`src/rtl/arbitro_memoria_tabuleiro_if.sv`:
```
// Client/memory bundle for arbitro_memoria_tabuleiro.
// slave  : arbiter side (takes requests and bank q data, drives grants, responses and the memory bus)
// master : client/memory side
interface arbitro_memoria_tabuleiro_if #(
  parameter int N_JOGADORES = 2,
  parameter int ADDR_W      = 5,
  parameter int DATA_W      = 64
);
  localparam int JW = (N_JOGADORES > 1) ? $clog2(N_JOGADORES) : 1;

  logic                          val_req, col_req, pts_req, vga_req;
  logic                          val_we, col_we;
  logic [JW-1:0]                 val_jogador, col_jogador, pts_jogador, vga_jogador;
  logic [ADDR_W-1:0]             val_addr, col_addr, pts_addr, vga_addr;
  logic [DATA_W-1:0]             val_wdata, col_wdata;
  logic                          val_gnt, col_gnt, pts_gnt, vga_gnt;
  logic                          val_rvalid, col_rvalid, pts_rvalid, vga_rvalid;
  logic [DATA_W-1:0]             val_rdata, col_rdata, pts_rdata, vga_rdata;
  logic [N_JOGADORES*DATA_W-1:0] mem_rdata;
  logic [ADDR_W-1:0]             mem_addr;
  logic [DATA_W-1:0]             mem_wdata;
  logic [N_JOGADORES-1:0]        mem_wren;

  modport slave (
    input  val_req, col_req, pts_req, vga_req, val_we, col_we,
           val_jogador, col_jogador, pts_jogador, vga_jogador,
           val_addr, col_addr, pts_addr, vga_addr, val_wdata, col_wdata, mem_rdata,
    output val_gnt, col_gnt, pts_gnt, vga_gnt,
           val_rvalid, col_rvalid, pts_rvalid, vga_rvalid,
           val_rdata, col_rdata, pts_rdata, vga_rdata,
           mem_addr, mem_wdata, mem_wren
  );

  modport master (
    output val_req, col_req, pts_req, vga_req, val_we, col_we,
           val_jogador, col_jogador, pts_jogador, vga_jogador,
           val_addr, col_addr, pts_addr, vga_addr, val_wdata, col_wdata, mem_rdata,
    input  val_gnt, col_gnt, pts_gnt, vga_gnt,
           val_rvalid, col_rvalid, pts_rvalid, vga_rvalid,
           val_rdata, col_rdata, pts_rdata, vga_rdata,
           mem_addr, mem_wdata, mem_wren
  );
endinterface

```
`src/rtl/arbitro_memoria_tabuleiro.sv`:
```
// Fixed-priority arbiter (val > col > pts > vga) between the game blocks and the
// per-player board RAM banks. One transaction in flight: IDLE -> ISSUE -> [WAIT -> RESP].
// Optional VGA anti-starvation guard: define ARBITRO_MEM_ANTI_INANICAO_EN.

// Per-client response slot: one-cycle rvalid strobe and held read data.
module arbitro_memoria_tabuleiro_slot #(
  parameter int DATA_W = 64
) (
  input  logic              i_clk,
  input  logic              i_rst,
  input  logic              i_load,
  input  logic [DATA_W-1:0] i_data,
  output logic              o_rvalid,
  output logic [DATA_W-1:0] o_rdata
);
  logic              r_rvalid;
  logic [DATA_W-1:0] r_rdata;

  // strobe for one cycle on load; data stays until the next load
  always_ff @(posedge i_clk) begin
    if (i_rst) begin
      r_rvalid <= 1'b0;
      r_rdata  <= '0;
    end else begin
      r_rvalid <= i_load;
      if (i_load) r_rdata <= i_data;
    end
  end

  assign o_rvalid = r_rvalid;
  assign o_rdata  = r_rdata;
endmodule

module arbitro_memoria_tabuleiro #(
  parameter int N_JOGADORES = 2,
  parameter int ADDR_W      = 5,
  parameter int DATA_W      = 64,
  parameter int RD_LAT      = 1,
  parameter int MAX_ESPERA  = 4
) (
  input logic                        clk,
  input logic                        resetGeral,
  arbitro_memoria_tabuleiro_if.slave bus
);
  localparam int JW = (N_JOGADORES > 1) ? $clog2(N_JOGADORES) : 1;
  localparam int NC = 4;  // client index: 0 val, 1 col, 2 pts, 3 vga

  if (N_JOGADORES < 1 || RD_LAT < 1 || RD_LAT > 4 || MAX_ESPERA < 1) begin : g_bad_cfg
    $error("arbitro_memoria_tabuleiro: illegal parameter set");
  end

  typedef enum logic [1:0] {IDLE, ISSUE, WAIT, RESP} estado_t;

  estado_t                         r_estado, w_prox;
  logic [1:0]                      r_win, w_win;
  logic                            r_we;
  logic [JW-1:0]                   r_jog;
  logic [2:0]                      r_cnt;
  logic [NC-1:0]                   r_gnt;
  logic [ADDR_W-1:0]               r_mem_addr;
  logic [DATA_W-1:0]               r_mem_wdata;
  logic [N_JOGADORES-1:0]          r_mem_wren, w_wren;

  logic [NC-1:0]                   w_req, w_we, w_load, w_rvalid;
  logic [NC-1:0][JW-1:0]           w_jog;
  logic [NC-1:0][ADDR_W-1:0]       w_addr;
  logic [NC-1:0][DATA_W-1:0]       w_wdata, w_rdata;
  logic [DATA_W-1:0]               w_cap;
  logic                            w_any, w_force_vga, w_ultimo;

  // pts and vga are read-only clients
  assign w_req   = {bus.vga_req, bus.pts_req, bus.col_req, bus.val_req};
  assign w_we    = {1'b0, 1'b0, bus.col_we, bus.val_we};
  assign w_jog   = {bus.vga_jogador, bus.pts_jogador, bus.col_jogador, bus.val_jogador};
  assign w_addr  = {bus.vga_addr, bus.pts_addr, bus.col_addr, bus.val_addr};
  assign w_wdata = {{DATA_W{1'b0}}, {DATA_W{1'b0}}, bus.col_wdata, bus.val_wdata};
  assign w_any   = |w_req;

`ifdef ARBITRO_MEM_ANTI_INANICAO_EN
  localparam int EW = $clog2(MAX_ESPERA + 1);
  logic [EW-1:0] r_espera;

  assign w_force_vga = bus.vga_req && (32'(r_espera) == MAX_ESPERA);

  // count decisions VGA loses while requesting; clear on VGA win or idle request
  always_ff @(posedge clk) begin
    if (resetGeral || !bus.vga_req) r_espera <= '0;
    else if (r_estado == IDLE && w_any) begin
      if (w_win == 2'd3)                       r_espera <= '0;
      else if (32'(r_espera) != MAX_ESPERA)    r_espera <= r_espera + EW'(1);
    end
  end
`else
  assign w_force_vga = 1'b0;
`endif

  // winner selection: guard override first, then fixed priority
  always_comb begin
    w_win = 2'd3;
    if (w_force_vga)   w_win = 2'd3;
    else if (w_req[0]) w_win = 2'd0;
    else if (w_req[1]) w_win = 2'd1;
    else if (w_req[2]) w_win = 2'd2;
  end

  // one-hot bank write enable; out-of-range bank leaves it all-zero
  always_comb begin
    w_wren = '0;
    for (int k = 0; k < N_JOGADORES; k++)
      if (w_we[w_win] && 32'(w_jog[w_win]) == k) w_wren[k] = 1'b1;
  end

  // select the addressed bank's q; out-of-range bank reads as zero
  always_comb begin
    w_cap = '0;
    for (int k = 0; k < N_JOGADORES; k++)
      if (32'(r_jog) == k) w_cap = bus.mem_rdata[k*DATA_W +: DATA_W];
  end

  // state register
  always_ff @(posedge clk) begin
    if (resetGeral) r_estado <= IDLE;
    else            r_estado <= w_prox;
  end

  // next-state logic
  always_comb begin
    w_prox = r_estado;
    case (r_estado)
      IDLE:    if (w_any) w_prox = ISSUE;
      ISSUE:   w_prox = r_we ? IDLE : WAIT;
      WAIT:    if (r_cnt == 3'd0) w_prox = RESP;
      RESP:    w_prox = IDLE;
      default: w_prox = IDLE;
    endcase
  end

  // latch the winner's request and drive the registered memory bus and grant
  always_ff @(posedge clk) begin
    if (resetGeral) begin
      r_win       <= '0;
      r_we        <= 1'b0;
      r_jog       <= '0;
      r_cnt       <= '0;
      r_gnt       <= '0;
      r_mem_addr  <= '0;
      r_mem_wdata <= '0;
      r_mem_wren  <= '0;
    end else begin
      r_gnt      <= '0;
      r_mem_wren <= '0;
      case (r_estado)
        IDLE: if (w_any) begin
          r_win        <= w_win;
          r_we         <= w_we[w_win];
          r_jog        <= w_jog[w_win];
          r_mem_addr   <= w_addr[w_win];
          r_mem_wdata  <= w_wdata[w_win];
          r_mem_wren   <= w_wren;
          r_gnt[w_win] <= 1'b1;
        end
        ISSUE:   r_cnt <= 3'(RD_LAT - 1);
        WAIT:    if (r_cnt != 3'd0) r_cnt <= r_cnt - 3'd1;
        default: ;
      endcase
    end
  end

  // last WAIT cycle: bank q is valid, hand it to the winner's slot
  assign w_ultimo = (r_estado == WAIT) && (r_cnt == 3'd0);

  for (genvar g = 0; g < NC; g++) begin : g_slot
    assign w_load[g] = w_ultimo && (r_win == 2'(g));
    arbitro_memoria_tabuleiro_slot #(.DATA_W(DATA_W)) u_slot (
      .i_clk    (clk),
      .i_rst    (resetGeral),
      .i_load   (w_load[g]),
      .i_data   (w_cap),
      .o_rvalid (w_rvalid[g]),
      .o_rdata  (w_rdata[g])
    );
  end

  assign bus.val_gnt    = r_gnt[0];
  assign bus.col_gnt    = r_gnt[1];
  assign bus.pts_gnt    = r_gnt[2];
  assign bus.vga_gnt    = r_gnt[3];
  assign bus.val_rvalid = w_rvalid[0];
  assign bus.col_rvalid = w_rvalid[1];
  assign bus.pts_rvalid = w_rvalid[2];
  assign bus.vga_rvalid = w_rvalid[3];
  assign bus.val_rdata  = w_rdata[0];
  assign bus.col_rdata  = w_rdata[1];
  assign bus.pts_rdata  = w_rdata[2];
  assign bus.vga_rdata  = w_rdata[3];
  assign bus.mem_addr   = r_mem_addr;
  assign bus.mem_wdata  = r_mem_wdata;
  assign bus.mem_wren   = r_mem_wren;
endmodule

```
`src/flat_wrapper.sv`:
```
// flat-port wrapper written by rule: the top's interface ports become plain ports
module arbitro_memoria_tabuleiro_flat 
#(
  parameter int N_JOGADORES = 2,
  parameter int ADDR_W      = 5,
  parameter int DATA_W      = 64,
  parameter int RD_LAT      = 1,
  parameter int MAX_ESPERA  = 4
)
  (clk, resetGeral, bus_val_req, bus_col_req, bus_pts_req, bus_vga_req, bus_val_we, bus_col_we, bus_val_jogador, bus_col_jogador, bus_pts_jogador, bus_vga_jogador, bus_val_addr, bus_col_addr, bus_pts_addr, bus_vga_addr, bus_val_wdata, bus_col_wdata, bus_mem_rdata, bus_val_gnt, bus_col_gnt, bus_pts_gnt, bus_vga_gnt, bus_val_rvalid, bus_col_rvalid, bus_pts_rvalid, bus_vga_rvalid, bus_val_rdata, bus_col_rdata, bus_pts_rdata, bus_vga_rdata, bus_mem_addr, bus_mem_wdata, bus_mem_wren);
  arbitro_memoria_tabuleiro_if #(.N_JOGADORES(N_JOGADORES), .ADDR_W(ADDR_W), .DATA_W(DATA_W)) bus_i ();
  input logic clk;
  input logic resetGeral;
  input wire logic [$bits(bus_i.val_req)-1:0] bus_val_req;
  input wire logic [$bits(bus_i.col_req)-1:0] bus_col_req;
  input wire logic [$bits(bus_i.pts_req)-1:0] bus_pts_req;
  input wire logic [$bits(bus_i.vga_req)-1:0] bus_vga_req;
  input wire logic [$bits(bus_i.val_we)-1:0] bus_val_we;
  input wire logic [$bits(bus_i.col_we)-1:0] bus_col_we;
  input wire logic [$bits(bus_i.val_jogador)-1:0] bus_val_jogador;
  input wire logic [$bits(bus_i.col_jogador)-1:0] bus_col_jogador;
  input wire logic [$bits(bus_i.pts_jogador)-1:0] bus_pts_jogador;
  input wire logic [$bits(bus_i.vga_jogador)-1:0] bus_vga_jogador;
  input wire logic [$bits(bus_i.val_addr)-1:0] bus_val_addr;
  input wire logic [$bits(bus_i.col_addr)-1:0] bus_col_addr;
  input wire logic [$bits(bus_i.pts_addr)-1:0] bus_pts_addr;
  input wire logic [$bits(bus_i.vga_addr)-1:0] bus_vga_addr;
  input wire logic [$bits(bus_i.val_wdata)-1:0] bus_val_wdata;
  input wire logic [$bits(bus_i.col_wdata)-1:0] bus_col_wdata;
  input wire logic [$bits(bus_i.mem_rdata)-1:0] bus_mem_rdata;
  output wire logic [$bits(bus_i.val_gnt)-1:0] bus_val_gnt;
  output wire logic [$bits(bus_i.col_gnt)-1:0] bus_col_gnt;
  output wire logic [$bits(bus_i.pts_gnt)-1:0] bus_pts_gnt;
  output wire logic [$bits(bus_i.vga_gnt)-1:0] bus_vga_gnt;
  output wire logic [$bits(bus_i.val_rvalid)-1:0] bus_val_rvalid;
  output wire logic [$bits(bus_i.col_rvalid)-1:0] bus_col_rvalid;
  output wire logic [$bits(bus_i.pts_rvalid)-1:0] bus_pts_rvalid;
  output wire logic [$bits(bus_i.vga_rvalid)-1:0] bus_vga_rvalid;
  output wire logic [$bits(bus_i.val_rdata)-1:0] bus_val_rdata;
  output wire logic [$bits(bus_i.col_rdata)-1:0] bus_col_rdata;
  output wire logic [$bits(bus_i.pts_rdata)-1:0] bus_pts_rdata;
  output wire logic [$bits(bus_i.vga_rdata)-1:0] bus_vga_rdata;
  output wire logic [$bits(bus_i.mem_addr)-1:0] bus_mem_addr;
  output wire logic [$bits(bus_i.mem_wdata)-1:0] bus_mem_wdata;
  output wire logic [$bits(bus_i.mem_wren)-1:0] bus_mem_wren;
  assign bus_i.val_req = bus_val_req;
  assign bus_i.col_req = bus_col_req;
  assign bus_i.pts_req = bus_pts_req;
  assign bus_i.vga_req = bus_vga_req;
  assign bus_i.val_we = bus_val_we;
  assign bus_i.col_we = bus_col_we;
  assign bus_i.val_jogador = bus_val_jogador;
  assign bus_i.col_jogador = bus_col_jogador;
  assign bus_i.pts_jogador = bus_pts_jogador;
  assign bus_i.vga_jogador = bus_vga_jogador;
  assign bus_i.val_addr = bus_val_addr;
  assign bus_i.col_addr = bus_col_addr;
  assign bus_i.pts_addr = bus_pts_addr;
  assign bus_i.vga_addr = bus_vga_addr;
  assign bus_i.val_wdata = bus_val_wdata;
  assign bus_i.col_wdata = bus_col_wdata;
  assign bus_i.mem_rdata = bus_mem_rdata;
  assign bus_val_gnt = bus_i.val_gnt;
  assign bus_col_gnt = bus_i.col_gnt;
  assign bus_pts_gnt = bus_i.pts_gnt;
  assign bus_vga_gnt = bus_i.vga_gnt;
  assign bus_val_rvalid = bus_i.val_rvalid;
  assign bus_col_rvalid = bus_i.col_rvalid;
  assign bus_pts_rvalid = bus_i.pts_rvalid;
  assign bus_vga_rvalid = bus_i.vga_rvalid;
  assign bus_val_rdata = bus_i.val_rdata;
  assign bus_col_rdata = bus_i.col_rdata;
  assign bus_pts_rdata = bus_i.pts_rdata;
  assign bus_vga_rdata = bus_i.vga_rdata;
  assign bus_mem_addr = bus_i.mem_addr;
  assign bus_mem_wdata = bus_i.mem_wdata;
  assign bus_mem_wren = bus_i.mem_wren;
  arbitro_memoria_tabuleiro #(.N_JOGADORES(N_JOGADORES), .ADDR_W(ADDR_W), .DATA_W(DATA_W), .RD_LAT(RD_LAT), .MAX_ESPERA(MAX_ESPERA)) u_core (.clk(clk), .resetGeral(resetGeral), .bus(bus_i));
endmodule
```
`config.mk`:
```
export PLATFORM = asap7
export DESIGN_NAME = arbitro_memoria_tabuleiro_flat
export DESIGN_NICKNAME = d
export VERILOG_FILES = /design/src/rtl/arbitro_memoria_tabuleiro_if.sv /design/src/rtl/arbitro_memoria_tabuleiro.sv /design/src/flat_wrapper.sv
export SDC_FILE = /design/constraint.sdc
export NUM_CORES = 1
export LEC_CHECK = 0
export ABC_AREA = 1
export BUFFER_PORTS_ARGS = -buffer_cell BUFx2_ASAP7_75t_R
export CAP_MARGIN = 20
export CORE_MARGIN = 1
export CORE_UTILIZATION = 27
export CORNER = BC
export DETAILED_ROUTE_END_ITERATION = 12
export GPL_ROUTABILITY_DRIVEN = 0
export GPL_TIMING_DRIVEN = 0
export SLEW_MARGIN = 15
export SYNTH_ARGS = -nofsm -noshare
export SYNTH_HDL_FRONTEND = slang
export SYNTH_HIERARCHICAL = 1
export SYNTH_MINIMUM_KEEP_SIZE = 0
export SYNTH_SLANG_ARGS = --single-unit
```
`constraint.sdc`:
```
# times in ps, capacitances in fF
create_clock -name clk -period 190 [get_ports clk]
set_clock_uncertainty 5 [all_clocks]
set_input_delay 9.5 -clock clk [delete_from_list [all_inputs] [get_ports clk]]
set_output_delay 9.5 -clock clk [all_outputs]
set_load 5 [all_outputs]
```
Word level (Yosys, flattened, before mapping). Cells that the tools add are included.

$lt $le $gt $ge: 2. Reduce and logical (&&, ||, !) cells: 18. Div/mod/pow operators: 0. Multiply operators: 0. Bitwise logic cells: 3. Multiplexer cells: 22. Shifts and indexed selects: 0. Equal/unequal tests: 9. Add/subtract/negate cells: 1.

Operator list (number): 64-bit binary-select mux with 2-bit select (1); 64-bit two-way mux (2); 5-bit binary-select mux with 2-bit select (1); 2-bit two-way mux (5); 2-bit == test, second input constant (4); 1-bit logical AND (8); 2-bit case mux with 4 select lines (1); 1-bit two-way mux (6); 2-bit by 1-bit != test with 1-bit output, second input constant (3); 3-bit case mux with 2 select lines (1); 2-bit AND reduction (3); 5-bit two-way mux (1); 1-bit binary-select mux with 2-bit select (2); 2-bit by 1-bit == test with 1-bit output, second input constant (2); 2-bit zero test (2); 4-bit OR reduction (1); 3-bit zero test (1); 2-bit by 3-bit < comparator with 1-bit output, second input constant (1); 3-bit two-way mux (1); 1-bit NOT (3); 3-bit nonzero test (1); 3-bit OR reduction (1); 3-bit by 1-bit subtractor with 3-bit output, second input constant (1); 1-bit demux with 2-bit select (1); 2 further kinds (2).

Input bits: 288. Output and inout bits: 335. Word-level logic and storage cells: 72. Register bits: 344. Memories kept: 0. Memory bits (read-only): 0. Latch bits: 0. RAM bits: 0.

Longest topological paths before layout. Gate-level depths: netlist (run 1).

Depth after elaboration: 8. Mapped depth: 11.

Modules after synthesis. Netlist (run 1), hierarchy kept.

By module, submodules not included: arbitro_memoria_tabuleiro_slot (instances 4, area an instance 50.651 µm², cells each 345, sequential area each 18.954 µm²); arbitro_memoria_tabuleiro (instances 1, area an instance 80.948 µm², cells each 711, sequential area each 24.494 µm²).

Worst setup path before layout (run 1). No wires, ideal clock.

Path kind: register to register. Start point: register u_core.r_estado[0]. End point: register u_core.g_slot[0].u_slot.r_rdata[54]. Cell stages (with the launch flop): 11. Arrival time: 184.3 ps. Slack: -14.7 ps. Period minus slack after synthesis: 204.7 ps. Data required time: 169.6 ps. Path through: DFFHQNx1 -> NAND2x1 -> INVx1 -> NAND2x1 -> NOR2x1 -> AND3x1 -> INVx4 -> BUFx12f -> BUFx12f -> NOR2x2 -> NOR2x2.

Longest elaborated chain between the ends: 3.

Ends and longest elaborated chain: start: declaration (RTL line arbitro_memoria_tabuleiro.sv:54) `estado_t r_estado, w_prox;`; start signal: assignment (RTL line arbitro_memoria_tabuleiro.sv:123) `else r_estado <= w_prox;`; 2-bit == test (RTL line arbitro_memoria_tabuleiro.sv:170) `assign w_ultimo = (r_estado == WAIT) && (r_cnt == 3'd0);`; 1-bit logical AND (RTL line arbitro_memoria_tabuleiro.sv:170); 1-bit logical AND (RTL line arbitro_memoria_tabuleiro.sv:173) `assign w_load[g] = w_ultimo && (r_win == 2'(g));`; named net u_core.w_load[0] (RTL line arbitro_memoria_tabuleiro.sv:64) `logic [NC-1:0] w_req, w_we, w_load, w_rvalid;`; end signal: assignment (RTL line arbitro_memoria_tabuleiro.sv:26) `if (i_load) r_rdata <= i_data;`; end: declaration (RTL line arbitro_memoria_tabuleiro.sv:17) `logic [DATA_W-1:0] r_rdata;`.

The timed path passes the listed nets, and every way through them passes these cells. A chain may end at the register's enable or synchronous reset.

Worst setup path in the final report (run 1).
Start point: register u_core.r_estado[1]. End point: register u_core.g_slot[3].u_slot.r_rdata[35].

Longest elaborated chain between the ends: 3.

Ends and longest elaborated chain (RTL line): 2-bit == test (arbitro_memoria_tabuleiro.sv:170); 1-bit logical AND (arbitro_memoria_tabuleiro.sv:170); 1-bit logical AND (arbitro_memoria_tabuleiro.sv:173); named net u_core.w_load[3] (arbitro_memoria_tabuleiro.sv:64); end signal: assignment (arbitro_memoria_tabuleiro.sv:26); end: declaration (arbitro_memoria_tabuleiro.sv:17).

The timed path passes the listed nets, and every way through them passes these cells.

==> results of run 1 <==
how the worst min path moves through the flow:
stage | start | end | slack (ps) | depth (start not counted)
after detailed placement | bus_val_wdata[36] | u_core/bus.mem_wdata[36] | 22 | 3
after global placement | bus_val_wdata[39] | u_core/bus.mem_wdata[39] | 21 | 3
final | bus_mem_rdata[108] | u_core/g_slot[1].u_slot/o_rdata[44] | 2 | 6
after floorplan | resetGeral | u_core/g_slot[0].u_slot/o_rvalid | 0.05 | 1
after CTS | bus_col_wdata[20] | u_core/bus.mem_wdata[20] | -39 | 5
after global routing | bus_mem_rdata[14] | u_core/g_slot[1].u_slot/o_rdata[14] | 0.3 | 6
timing repair:
action / CTS / global route
setup buffers: 11 / 39
hold buffers: 615 / 278
gates cloned: 9 / 11
resized for setup: 46 / 71
setup endpoints to repair: 320 / 328
pin swaps: 27 / 48
hold endpoints to repair: 340 / 86
where the power goes:
| part | switching [uW] | internal [uW] | total (uW) |
|---|---|---|---|
| Combinational | 1300 | 995 | 2300 |
| Sequential | 44.0 | 2920 | 2970 |
| Clock | 1080 | 1250 | 2340 |
flip-flops by register name (all words and copies together) (netlist names):
register,count
u_core/r_we,1
u_core/r_jog,1
u_core/r_gnt,4
u_core/r_cnt,3
u_core/r_win,2
u_core/g_slot.u_slot/o_rdata,256
u_core/r_estado,2
u_core/g_slot.u_slot/o_rvalid,4
u_core/bus.mem_wren,2
u_core/bus.mem_wdata,64
u_core/bus.mem_addr,5
worst max-delay path, stage by stage, from the launching register on:
cell                  delay, ps
DFFHQNx1_ASAP7_75t_R         39
INVx1_ASAP7_75t_R            11
NAND2x1_ASAP7_75t_R          11
INVx1_ASAP7_75t_R            10
NAND2x1_ASAP7_75t_R          13
NOR2x1_ASAP7_75t_R           17
AND3x4_ASAP7_75t_R           27
INVx4_ASAP7_75t_R             8
BUFx12f_ASAP7_75t_R          13
BUFx4f_ASAP7_75t_R           17
BUFx12f_ASAP7_75t_R          16
NOR2x2_ASAP7_75t_R           11
NOR2x2_ASAP7_75t_R            8
cells in the mapped netlist, drive strengths merged:
| library cell | count |
|---|---|
| AND3 | 7 |
| AO22 | 1 |
| OAI22 | 20 |
| OA22 | 1 |
| NOR2 | 527 |
| AO21 | 90 |
| AND2 | 116 |
| NOR3 | 1 |
| OR2 | 1 |
| NAND3 | 19 |
| OAI21 | 315 |
| NAND2 | 87 |
| BUF | 128 |
| AOI21 | 60 |
| INV | 368 |
| DFFHQN | 344 |
| OA21 | 2 |
| AOI211 | 2 |
| OA211 | 1 |
| AND4 | 1 |
layout by cell type (no fill, tap or decap), drive strengths merged:
cell | Yosys | routed
AOI211 | 2 | 2
NOR2 | 527 | 527
NAND3 | 19 | 19
OR2 | 1 | 1
AOI21 | 60 | 60
NAND2 | 87 | 88
AND4 | 1 | 1
DFFHQN | 344 | 344
OAI22 | 20 | 20
INV | 368 | 374
BUF | 128 | 1734
AND3 | 7 | 7
OA22 | 1 | 1
OA211 | 1 | 1
AO22 | 1 | 1
AO21 | 90 | 90
AND2 | 116 | 116
NOR3 | 1 | 1
OA21 | 2 | 2
OAI21 | 315 | 315
metrics by stage:
| stage | std cells | hold slack [ps] | util (%) | instance area (um2) |
|---|---|---|---|---|
| after global placement | 3011 | 21.3 | 32.5 | 338 |
| after floorplan | 2091 | 0.0451 | - | 284 |
| final | 4002 | 2.05 | 40.6 | 422 |
| after CTS | 3682 | -38.6 | 38.0 | 395 |
| after global routing | 4002 | 0.262 | 40.6 | 422 |
| after detailed placement | 3011 | 21.5 | 32.5 | 338 |
metal layers:
metal | vias to the layer above | part of all wire [%]
M7 | - | 0
M6 | 0 | 0.10
M5 | 4 | 4.1
M4 | 306 | 14
M3 | 1581 | 46
M2 | 12545 | 36
M1 | 9534 | -
final cells by class:
class                   count  area share, %
multi-input cells        1252           34.9
repair buffers           1580           28.5
flip-flops and latches    344           23.8
plain buffers             123           4.68
inverters                 368           3.93
well taps                 298           2.06
clock buffers              31           1.96
clock inverters             6          0.163
cells by family (layout without fill, tap and decap cells):
group | Yosys count | in the layout
buffers and inverters | 496 | 2108
AO/OA/AOI/OAI | 492 | 492
AND/OR/NAND/NOR | 759 | 760
flip-flops | 344 | 344
==> run summary, run 1 <==
Outcome = finished with violations
Violated checks = setup timing
Total M4 wirelength after detailed routing = 1.37 mm
Max-slew headroom at the worst pin = 72.5%
Worst R2R Start = u_core/r_estado[1]
Floorplan die height = 34.4 um
Critical path endpoint = u_core/g_slot[3].u_slot/o_rdata[35]
Antenna violation net count after detailed routing = 0
Via count of the first global-routing pass = 21,118
Std-Cell Core Area = 0.00104 mm2
Global-route wire length before repair = 13.3 mm
GR Overflow Total = 0
Arrival time at the worst endpoint = 285 ps
Data required time of the critical path = 246 ps
Total wire length = 9.95 mm
M2 layer wirelength in the final routing = 3.57 mm
Post-synthesis compound-gate area fraction = 19.6%
# fillers = 4,440
Final Worst Setup Slack = -39.7 ps
Io pins = 623
Number of CTS-inserted buffers = 21
Most Crowded Layer GR = M2
Launching instance or port of the critical path = u_core/r_estado[1]
Die outline area = 0.00118 mm2
Transition time at the pin with the least slew margin = 88.1 ps
Endpoint of the lowest-slack register-to-register path = u_core/g_slot[3].u_slot/o_rdata[35]
Kind of capture point of the worst setup path = flop
Port-buffer cells = 622
Unrepaired setup endpoints after global routing = true
Count of final setup violators = 326
Reported leakage power = 0.286 uW
Depth of the most critical reg-to-reg path = 12
Number of pins exceeding their max-slew limit in the final report = 0
Area leader, netlist = DFFHQNx1_ASAP7_75t_R
M2 Usage GRT = 20.0%
Seq/Total Area, Yosys = 35.4%
Post-route total power = 7600 uW
Number of nets in the finished design = 3,978
Synth warnings = 37
Main combinational cell family by area after synthesis = simple AND/OR/NAND/NOR gates
Yosys top cell area share = 35.4%
Clock Root Buffer = BUFx8_ASAP7_75t_R
Vias = 23,970
Combined area of all synthesized cells = 284 um2
Fraction of the mapped netlist area in simple logic gates = 32.1%
Storage element area = 100 um2
Clock transition time at the flip-flop clock pins of the worst setup and hold paths = 18 ps
Ratio of final minimum period to clock period = 121%
Synth Area per Inst = 0.136 um2
Detailed-routed wire length on M3 = 4.59 mm
DPL Wire Length = 6.76 mm
Max clock buf depth = 3
Antenna cells = 0
Top area cells in the synthesized netlist = DFFHQNx1_ASAP7_75t_R 35%, NOR2x2_ASAP7_75t_R 20%, OAI21x1_ASAP7_75t_R 13%
WL per Instance = 2.49 um
Max-capacitance violation count = 0
R2R setup slack = -40 ps
Number of distinct library cell variants in the gate-level netlist after synthesis = 28
Path class of the lowest-slack min-delay path = in2reg
Maximum level of the CTS H-tree = 1
Time the worst path needs with I/O delays and setup = 230 ps
Clock latency on the worst-skew pair = 69 ps
Post-detailed-route via-to-cell ratio = 5.99
Drc violations = 0
Worst setup path class = reg2reg
Maximum fanout encountered on the critical timing path = 10
Synthesized instance count = 2,091
Number of synthesized register bits = 344
Final hold vios = 0
Area delta synth->final = 48.7%
Post-synthesis adder-cell area fraction = 0%
Peak clock frequency supported by timing = 4.35 GHz
Area of combinational cells with multiple inputs = 147 um2
Syn nets = 2,379
GR M4 Demand/Resource = 5.56%
Total routing resource utilization after global routing = 9.20%
Sum of negative setup slack = -7262 ps
Num Clock Sinks = 344
Initial Utilization = 27.3%
Row count = 119
Peak supply drop = 9490 uV
Die X = 34.4 um
Largest net degree at the start of global routing = 25
Number of search-and-repair iterations in the first detailed-routing pass = 4
Cell area power density = 18,000 mW/mm2
Worst slack at placement = -39.7 ps
Share of final-layout standard cells stronger than drive strength 1 = 61.8%
Global-route track usage on M3 = 17.5%
Critical path startpoint category = flop
Number of violations reported at the end of detailed-routing iteration 0 = 315
Clock tree from TritonCTS = built
Synthesized-area fraction occupied by xor and xnor cells = 0%
(Power assumes the default switching activity.)
==> run 2: changes to the inputs <==
--- a/config.mk
+++ b/config.mk
@@ -5,7 +5,6 @@
 export SDC_FILE = /design/constraint.sdc
 export NUM_CORES = 1
 export LEC_CHECK = 0
-export ABC_AREA = 1
 export BUFFER_PORTS_ARGS = -buffer_cell BUFx2_ASAP7_75t_R
 export CAP_MARGIN = 20
 export CORE_MARGIN = 1
==> run 2 against run 1 <==
Against the previous run: the run still ends with setup timing unresolved; synthesized cell count up 0.72%; setup slack gained 6.9 ps; combinational power is 3% higher; critical path depth is 2 lower; routed wire length fell by 4.5%; die area decreased by 12%; final cell count fell by 5.3%; sequential share of layout area is 2.2 points higher; hold slack improved by 1.1 ps; flip-flop and latch count did not move; register-to-register slack improved by 7 ps.
==> run summary, run 2 <==
Outcome = finished with violations
Violated checks = setup timing
Path class of the lowest-slack min-delay path = in2reg
Seq/Total Area, Yosys = 40.5% (+5.2 points)
Synth warnings = 37 (unchanged)
Number of search-and-repair iterations in the first detailed-routing pass = 4 (unchanged)
Peak clock frequency supported by timing = 4.49 GHz (+3.1%)
Clock tree from TritonCTS = built
Commonest non-fill, non-tap cells in the layout = 1,371 x BUFx2_ASAP7_75t_R, 351 x INVx1_ASAP7_75t_R, 343 x DFFHQNx1_ASAP7_75t_R, 282 x AND2x2_ASAP7_75t_R, 267 x OA21x2_ASAP7_75t_R
GR Overflow Total = 0 (unchanged)
Die outline area = 0.00104 mm2 (-12%)
Num Clock Sinks = 344 (unchanged)
Reported leakage power = 0.283 uW (-0.90%)
Switching share of power = 30.2% (-1.8 points)
Worst setup path class = reg2reg
Global-route wire length before repair = 13.2 mm (-0.43%)
Number of flip-flops in the largest register = 256 (unchanged)
Number of distinct library cell variants in the gate-level netlist after synthesis = 23 (-18%)
Storage element area = 100 um2 (about the same)
Most instantiated library cell after synthesis = AND2x2_ASAP7_75t_R
Total wire length = 9.50 mm (-4.5%)
Post-detailed-route via-to-cell ratio = 6.16 (+2.8%)
Syn nets = 2,394 (+0.63%)
Time the worst path needs with I/O delays and setup = 223 ps (-6.94 ps)
Area of combinational cells with multiple inputs = 127 um2 (-14%)
WL per Instance = 2.51 um (+0.78%)
Gate power share = 31.1% (+0.8 points)
Largest net degree at the start of global routing = 24 (-4.0%)
Area leader, netlist = DFFHQNx1_ASAP7_75t_R
Unrepaired setup endpoints after global routing = true
Total routing resource utilization after global routing = 10.4% (+1.2 points)
Kind of capture point of the worst setup path = flop
Max clock buf depth = 3 (unchanged)
Dominant synthesized flop cell = DFFHQNx1_ASAP7_75t_R
Io pins = 623 (unchanged)
Top area cells in the synthesized netlist = DFFHQNx1_ASAP7_75t_R 41%, AND2x2_ASAP7_75t_R 13%, OA21x2_ASAP7_75t_R 11%
Initial Utilization = 27.3% (about the same)
Sum of negative setup slack = -6522 ps (+740 ps)
Cell area power density = 19,800 mW/mm2 (+9.8%)
Max-slew headroom at the worst pin = 83.6% (+11 points)
Most common cell after layout, fill and taps aside = BUFx2_ASAP7_75t_R
Number of violations reported at the end of detailed-routing iteration 0 = 379 (+20%)
Post-synthesis compound-gate area fraction = 18.2% (-1.4 points)
Floorplan die height = 32.3 um (-6.2%)
Drc violations = 0 (unchanged)
Via count of the first global-routing pass = 21,844 (+3.4%)
Cell internal power dissipation = 5340 uW (+3.3%)
Area delta synth->final = 56.2%
Hold Slack = 3.18 ps (+1.13 ps)
Worst hold path depth = 7 (+1)
Yosys top cell area share = 40.5% (+5.2 points)
Transition time at the pin with the least slew margin = 52.5 ps (-35.6 ps)
Count of final setup violators = 278 (-15%)
Antenna violation net count after detailed routing = 0 (unchanged)
Sequential share of power = 39.8% (+0.8 points)
Clock latency on the worst-skew pair = 70 ps (about the same)
Max-capacitance violation count = 0 (unchanged)
Clock transition time at the flip-flop clock pins of the worst setup and hold paths = 13 ps (-4 ps)
Data required time of the critical path = 249 ps (+4 ps)
Share of final-layout standard cells stronger than drive strength 1 = 66.0% (+4.2 points)
Final Worst Setup Slack = -32.7 ps (+6.94 ps)
Async SR Flop Fraction = 0% (unchanged)
Antenna cells = 0 (unchanged)
Clock Root Buffer = BUFx8_ASAP7_75t_R
Synthesized instance count = 2,106 (+0.72%)
Die X = 32.3 um (-6.2%)
Port-buffer cells = 620 (-0.32%)
Final hold vios = 0 (unchanged)
Number of nets in the finished design = 3,787 (-4.8%)
Critical path startpoint category = flop
Fraction of the mapped netlist area in simple logic gates = 29.1% (-3.0 points)
Ratio of final minimum period to clock period = 117% (-3.7 points)
Row count = 111 (-6.7%)
Arrival time at the worst endpoint = 282 ps (-3 ps)
Number of CTS-inserted buffers = 20 (-4.8%)
Depth of the most critical reg-to-reg path = 10 (-2)
Post-synthesis adder-cell area fraction = 0% (unchanged)
Most common library cells after synthesis = 381 x AND2x2_ASAP7_75t_R, 352 x INVx1_ASAP7_75t_R, 344 x DFFHQNx1_ASAP7_75t_R, 267 x OA21x2_ASAP7_75t_R, 259 x NOR2x1_ASAP7_75t_R
# fillers = 4,301 (-3.1%)
Maximum level of the CTS H-tree = 1 (unchanged)
Net Switching = 2310 uW (-5.0%)
Share of power burned in the clock network = 29.0% (-1.7 points)
Combined area of all synthesized cells = 247 um2 (-13%)
Number of pins exceeding their max-slew limit in the final report = 0 (unchanged)
DPL Wire Length = 6.56 mm (-2.8%)
Main combinational cell family by area after synthesis = simple AND/OR/NAND/NOR gates
Maximum fanout encountered on the critical timing path = 6 (-4)
Synth Area per Inst = 0.117 um2 (-13%)
Synthesized-area fraction occupied by xor and xnor cells = 0% (unchanged)
Peak supply drop = 7880 uV (-17%)
Vias = 23,345 (-2.6%)
Number of synthesized register bits = 344 (unchanged)
Std-Cell Core Area = 906 um2 (-13%)
run 2: changes by cell type after synthesis, sizes merged, moves of 9 or more:
cell,before,now
OAI21,315,2
OA21,2,267
AND3,7,60
AOI21,60,22
BUF,128,146
NOR2,527,259
NAND3,19,1
AND2,116,381
OAI22,20,1
INV,368,352
OA211,1,47
AO21,90,99
OR3,0,44
NAND2,87,67
run 2: worst paths after layout:
kind / to / startpoint / slack (ps)
max: u_core/g_slot[2].u_slot/o_rdata[53] / u_core/r_estado[0] / -33
min: u_core/bus.mem_addr[4] / bus_col_addr[4] / 3
max reg2reg: u_core/g_slot[2].u_slot/o_rdata[53] / u_core/r_estado[0] / -33
min reg2reg: u_core/bus.mem_addr[3] / u_core/bus.mem_addr[3] / 43
run 2: area by class of cell:
| cell class | instances | share of cell area [%] |
|---|---|---|
| sequential | 344 | 26.0 |
| tap | 278 | 2.10 |
| clock inverter | 3 | 0.0566 |
| clock buffer | 33 | 2.12 |
| multi-input combinational | 1264 | 32.8 |
| timing repair buffer | 1377 | 27.9 |
| inverter | 352 | 4.00 |
| buffer | 140 | 5.09 |
run 2: per-layer routing:
metal	routed length (um)	vias up	GRT usage, %	part of all wire [%]
M3	4430	1651	20.9	47
M4	1150	338	4.69	12
M7	0	-	0	0
M5	358	2	2.18	3.8
M2	3550	12121	22.8	37
M1	-	9233	-	-
M6	0	0	0	0
run 2: worst max-delay path, cell delays in order (launching register included):
cell and delay, ps:
DFFHQNx1_ASAP7_75t_R 39, BUFx6f_ASAP7_75t_R 14, AND4x1_ASAP7_75t_R 26, AND2x4_ASAP7_75t_R 19
AND3x4_ASAP7_75t_R 26, BUFx3_ASAP7_75t_R 16, BUFx6f_ASAP7_75t_R 12, BUFx12f_ASAP7_75t_R 13
BUFx12f_ASAP7_75t_R 14, NOR2x1_ASAP7_75t_R 9, OA21x2_ASAP7_75t_R 17
run 2: power by group through the flow:
stage / clock, uW / sequential, uW / combinational [uW]
after floorplan: 0 / 3120 / 1310
after CTS: 2250 / 3050 / 2280
final: 2220 / 3050 / 2380
after detailed placement: 0 / 3130 / 1840
after global routing: 2330 / 3050 / 2470
after global placement: 0 / 3130 / 1850
run 2: cells by family (layout without fill, tap and decap cells):
logic type | count (synthesis) | in the layout
AND/OR/NAND/NOR | 821 | 821
AO/OA/AOI/OAI | 443 | 443
buffers and inverters | 498 | 1905
flip-flops | 344 | 344
run 2: repair_timing:
item | 4_1_cts | 5_1_grt
hold endpoints to repair | 339 | 25
setup buffers | 12 | 36
hold buffers | 618 | 59
pin swaps | 69 | 38
setup endpoints to repair | 260 | 281
cloned | 28 | 10
gates resized for setup | 190 | 131
run 2: stage by stage:
stage / worst slack (ps) / power, uW / cells / util [%] / instance area (um2)
final: -32.7 / 7650 / 3791 / 42.6 / 386
after CTS: -28.1 / 7570 / 3698 / 41.1 / 373
after floorplan: -15.2 / 4440 / 2106 / - / 251
after global placement: -37.7 / 4980 / 3004 / 33.5 / 304
after detailed placement: -38.2 / 4980 / 3004 / 33.5 / 304
after global routing: -36.9 / 7840 / 3791 / 42.6 / 386
==> run 3: changes to the inputs <==
--- a/config.mk
+++ b/config.mk
@@ -7,6 +7,7 @@
 export LEC_CHECK = 0
 export BUFFER_PORTS_ARGS = -buffer_cell BUFx2_ASAP7_75t_R
 export CAP_MARGIN = 20
+export CORE_ASPECT_RATIO = 0.9
 export CORE_MARGIN = 1
 export CORE_UTILIZATION = 27
 export CORNER = BC
==> run 3 against run 2 <==
Against the previous run: the run still ends with setup timing unresolved; clock power is essentially flat; power fell by 1.2%; sequential power hardly changed; routed wire length decreased by 3.1%; hold slack better by 0.12 ps; non-clock buffer count shrank 32; critical path depth stayed put; final cell count is 1.2% lower; design area fell by 3.5%; fmax increased by 1.7%.
==> run summary, run 3 (same netlist as run 2, synthesis figures left out) <==
Outcome = finished with violations
Violated checks = setup timing
Peak clock frequency supported by timing = 4.57 GHz (+1.7%)
Detailed-routed wire length on M3 = 4.19 mm (-5.6%)
Clock Root Buffer = BUFx8_ASAP7_75t_R
DPL Wire Length = 6.45 mm (-1.8%)
Number of search-and-repair iterations in the first detailed-routing pass = 4 (unchanged)
Cell total after placement = 2,992 (-0.40%)
Max clock buf depth = 3 (unchanged)
R2R setup slack = -29 ps (+4 ps)
Slowest Stage Delay on Critical Path = 38 ps (about the same)
Cells along the critical path = BUFx6f -> INVx4 -> AND4x1 -> AND2x4 -> AND3x4 -> BUFx6f -> BUFx12f -> BUFx12f -> AND2x2 -> OA21x2
Most common cell after layout, fill and taps aside = BUFx2_ASAP7_75t_R
Die outline area = 0.00104 mm2 (about the same)
Final standard cell count with taps included and fillers excluded = 3,747 (-1.2%)
Layout Utilization = 40.9% (-1.7 points)
Port-buffer cells = 620 (unchanged)
Cell area power density = 20,300 mW/mm2 (+2.3%)
Clock tree from TritonCTS = built
Path class of the lowest-slack min-delay path = in2reg
Count of final setup violators = 262 (-5.8%)
Time the worst path needs with I/O delays and setup = 219 ps (-3.81 ps)
Maximum fanout encountered on the critical timing path = 8 (+2)
Maximum level of the CTS H-tree = 1 (unchanged)
Row count = 106 (-4.5%)
M2 layer wirelength in the final routing = 3.53 mm (-0.70%)
Clock latency on the worst-skew pair = 71 ps (about the same)
Highest metal layer used by the detailed router = M6
Total routing resource utilization after global routing = 9.94% (-0.43 points)
Critical path startpoint category = flop
Total M4 wirelength after detailed routing = 1.05 mm (-8.8%)
Vias = 23,252 (-0.40%)
Total wire length = 9.21 mm (-3.1%)
Ratio of final minimum period to clock period = 115% (-2.0 points)
Via count of the first global-routing pass = 21,316 (-2.4%)
Std-Cell Core Area = 912 um2 (+0.61%)
Floorplan die height = 30.7 um (-4.8%)
Number of nets in the finished design = 3,755 (-0.84%)
Post-route total power = 7560 uW (-1.2%)
Initial Utilization = 27.1% (-0.17 points)
Unrepaired setup endpoints after global routing = true
Final Worst Setup Slack = -28.9 ps (+3.81 ps)
WL per Instance = 2.46 um (-1.9%)
Number of pins exceeding their max-slew limit in the final report = 0 (unchanged)
Max-capacitance violation count = 0 (unchanged)
Post-detailed-route via-to-cell ratio = 6.21 (+0.77%)
Die X = 33.9 um (+5.1%)
GR Overflow Total = 0 (unchanged)
Number of CTS-inserted buffers = 20 (unchanged)
Final hold vios = 0 (unchanged)
Number of violations reported at the end of detailed-routing iteration 0 = 346 (-8.7%)
Total cell area at the placement stage = 304 um2 (-0.12%)
Largest net degree at the start of global routing = 25 (+4.2%)
Arrival time at the worst endpoint = 277 ps (-5 ps)
Drc violations = 0 (unchanged)
Transition time at the pin with the least slew margin = 53.0 ps (+0.459 ps)
Reported leakage power = 0.266 uW (-6.2%)
Clock transition time at the flip-flop clock pins of the worst setup and hold paths = 15 ps (about the same)
Peak supply drop = 8640 uV (+9.7%)
Kind of capture point of the worst setup path = flop
Num Clock Sinks = 344 (unchanged)
Library cell contributing the largest single delay on the critical path = DFFHQNx1_ASAP7_75t_R
Antenna cells = 0 (unchanged)
Commonest non-fill, non-tap cells in the layout = 1,384 x BUFx2_ASAP7_75t_R, 351 x INVx1_ASAP7_75t_R, 344 x DFFHQNx1_ASAP7_75t_R, 313 x AND2x2_ASAP7_75t_R, 267 x OA21x2_ASAP7_75t_R
Max-slew headroom at the worst pin = 83.4% (-0.14 points)
Global-route wire length before repair = 12.7 mm (-3.8%)
Io pins = 623 (unchanged)
Area delta synth->final = 50.7%
Share of final-layout standard cells stronger than drive strength 1 = 64.3% (-1.7 points)
Final Cell Area = 373 um2 (-3.5%)
Number of flip-flops in the largest register = 256 (unchanged)
Sum of negative setup slack = -5888 ps (+634 ps)
Antenna violation net count after detailed routing = 0 (unchanged)
Data required time of the critical path = 248 ps (about the same)
Worst setup path class = reg2reg
-- run 3: through the flow --
stage | worst slack (ps) | hold slack [ps]
3_5_place_dp | -36.0 | 18.6
3_3_place_gp | -35.6 | 18.5
6_report | -28.9 | 3.30
2_1_floorplan | -15.2 | 16.4
5_1_grt | -34.5 | 0.681
4_1_cts | -26.4 | -33.9
-- run 3: critical path: cells and delay by family (launching register included) --
family	cells	cell delay, ps
buf+inv	5	63
flops	1	38
compound gates	1	15
simple gates	4	84
-- run 3: where the power goes --
| part | total [uW] | internal, uW | switching, uW |
|---|---|---|---|
| sequential | 3040 | 2970 | 71.5 |
| combinational | 2280 | 1100 | 1180 |
| clock | 2240 | 1180 | 1050 |
| total | 7560 | 5260 | 2300 |
-- run 3: final timing paths --
check / to / start / depth (start not counted)
hold reg to reg: u_core/bus.mem_wdata[58] / u_core/bus.mem_wdata[58] / 3
setup reg to reg: u_core/g_slot[1].u_slot/o_rdata[6] / u_core/r_estado[1] / 10
setup / recovery: u_core/g_slot[1].u_slot/o_rdata[6] / u_core/r_estado[1] / 10
hold / removal: u_core/g_slot[0].u_slot/o_rdata[61] / bus_mem_rdata[61] / 5
-- run 3: layout make-up --
| type | count | area [um2] |
|---|---|---|
| Inverter | 352 | 15.4 |
| Sequential cell | 344 | 100 |
| Fill cell | 4265 | 539 |
| Clock buffer | 29 | 7.86 |
| Multi-Input combinational cell | 1264 | 122 |
| Tap cell | 266 | 7.76 |
| Timing Repair Buffer | 1340 | 99.9 |
| Clock inverter | 7 | 0.802 |
| Buffer | 145 | 18.8 |
-- run 3: repair_timing --
action / CTS / global route
resized for setup: 77 / 60
setup buffers: 7 / 4
endpoints found under the hold margin: 339 / 37
hold buffers: 611 / 81
endpoints found under the setup margin: 260 / 282
cloned: 12 / 5
pin swaps: 17 / 24
-- run 3: per-layer routing --
metal  vias to the layer above  global-route usage, %
M5                           4                   2.52
M1                        9169                      -
M6                           0                      0
M3                        1684                   19.3
M7                           -                      0
M2                       12007                   22.6
M4                         388                   4.12
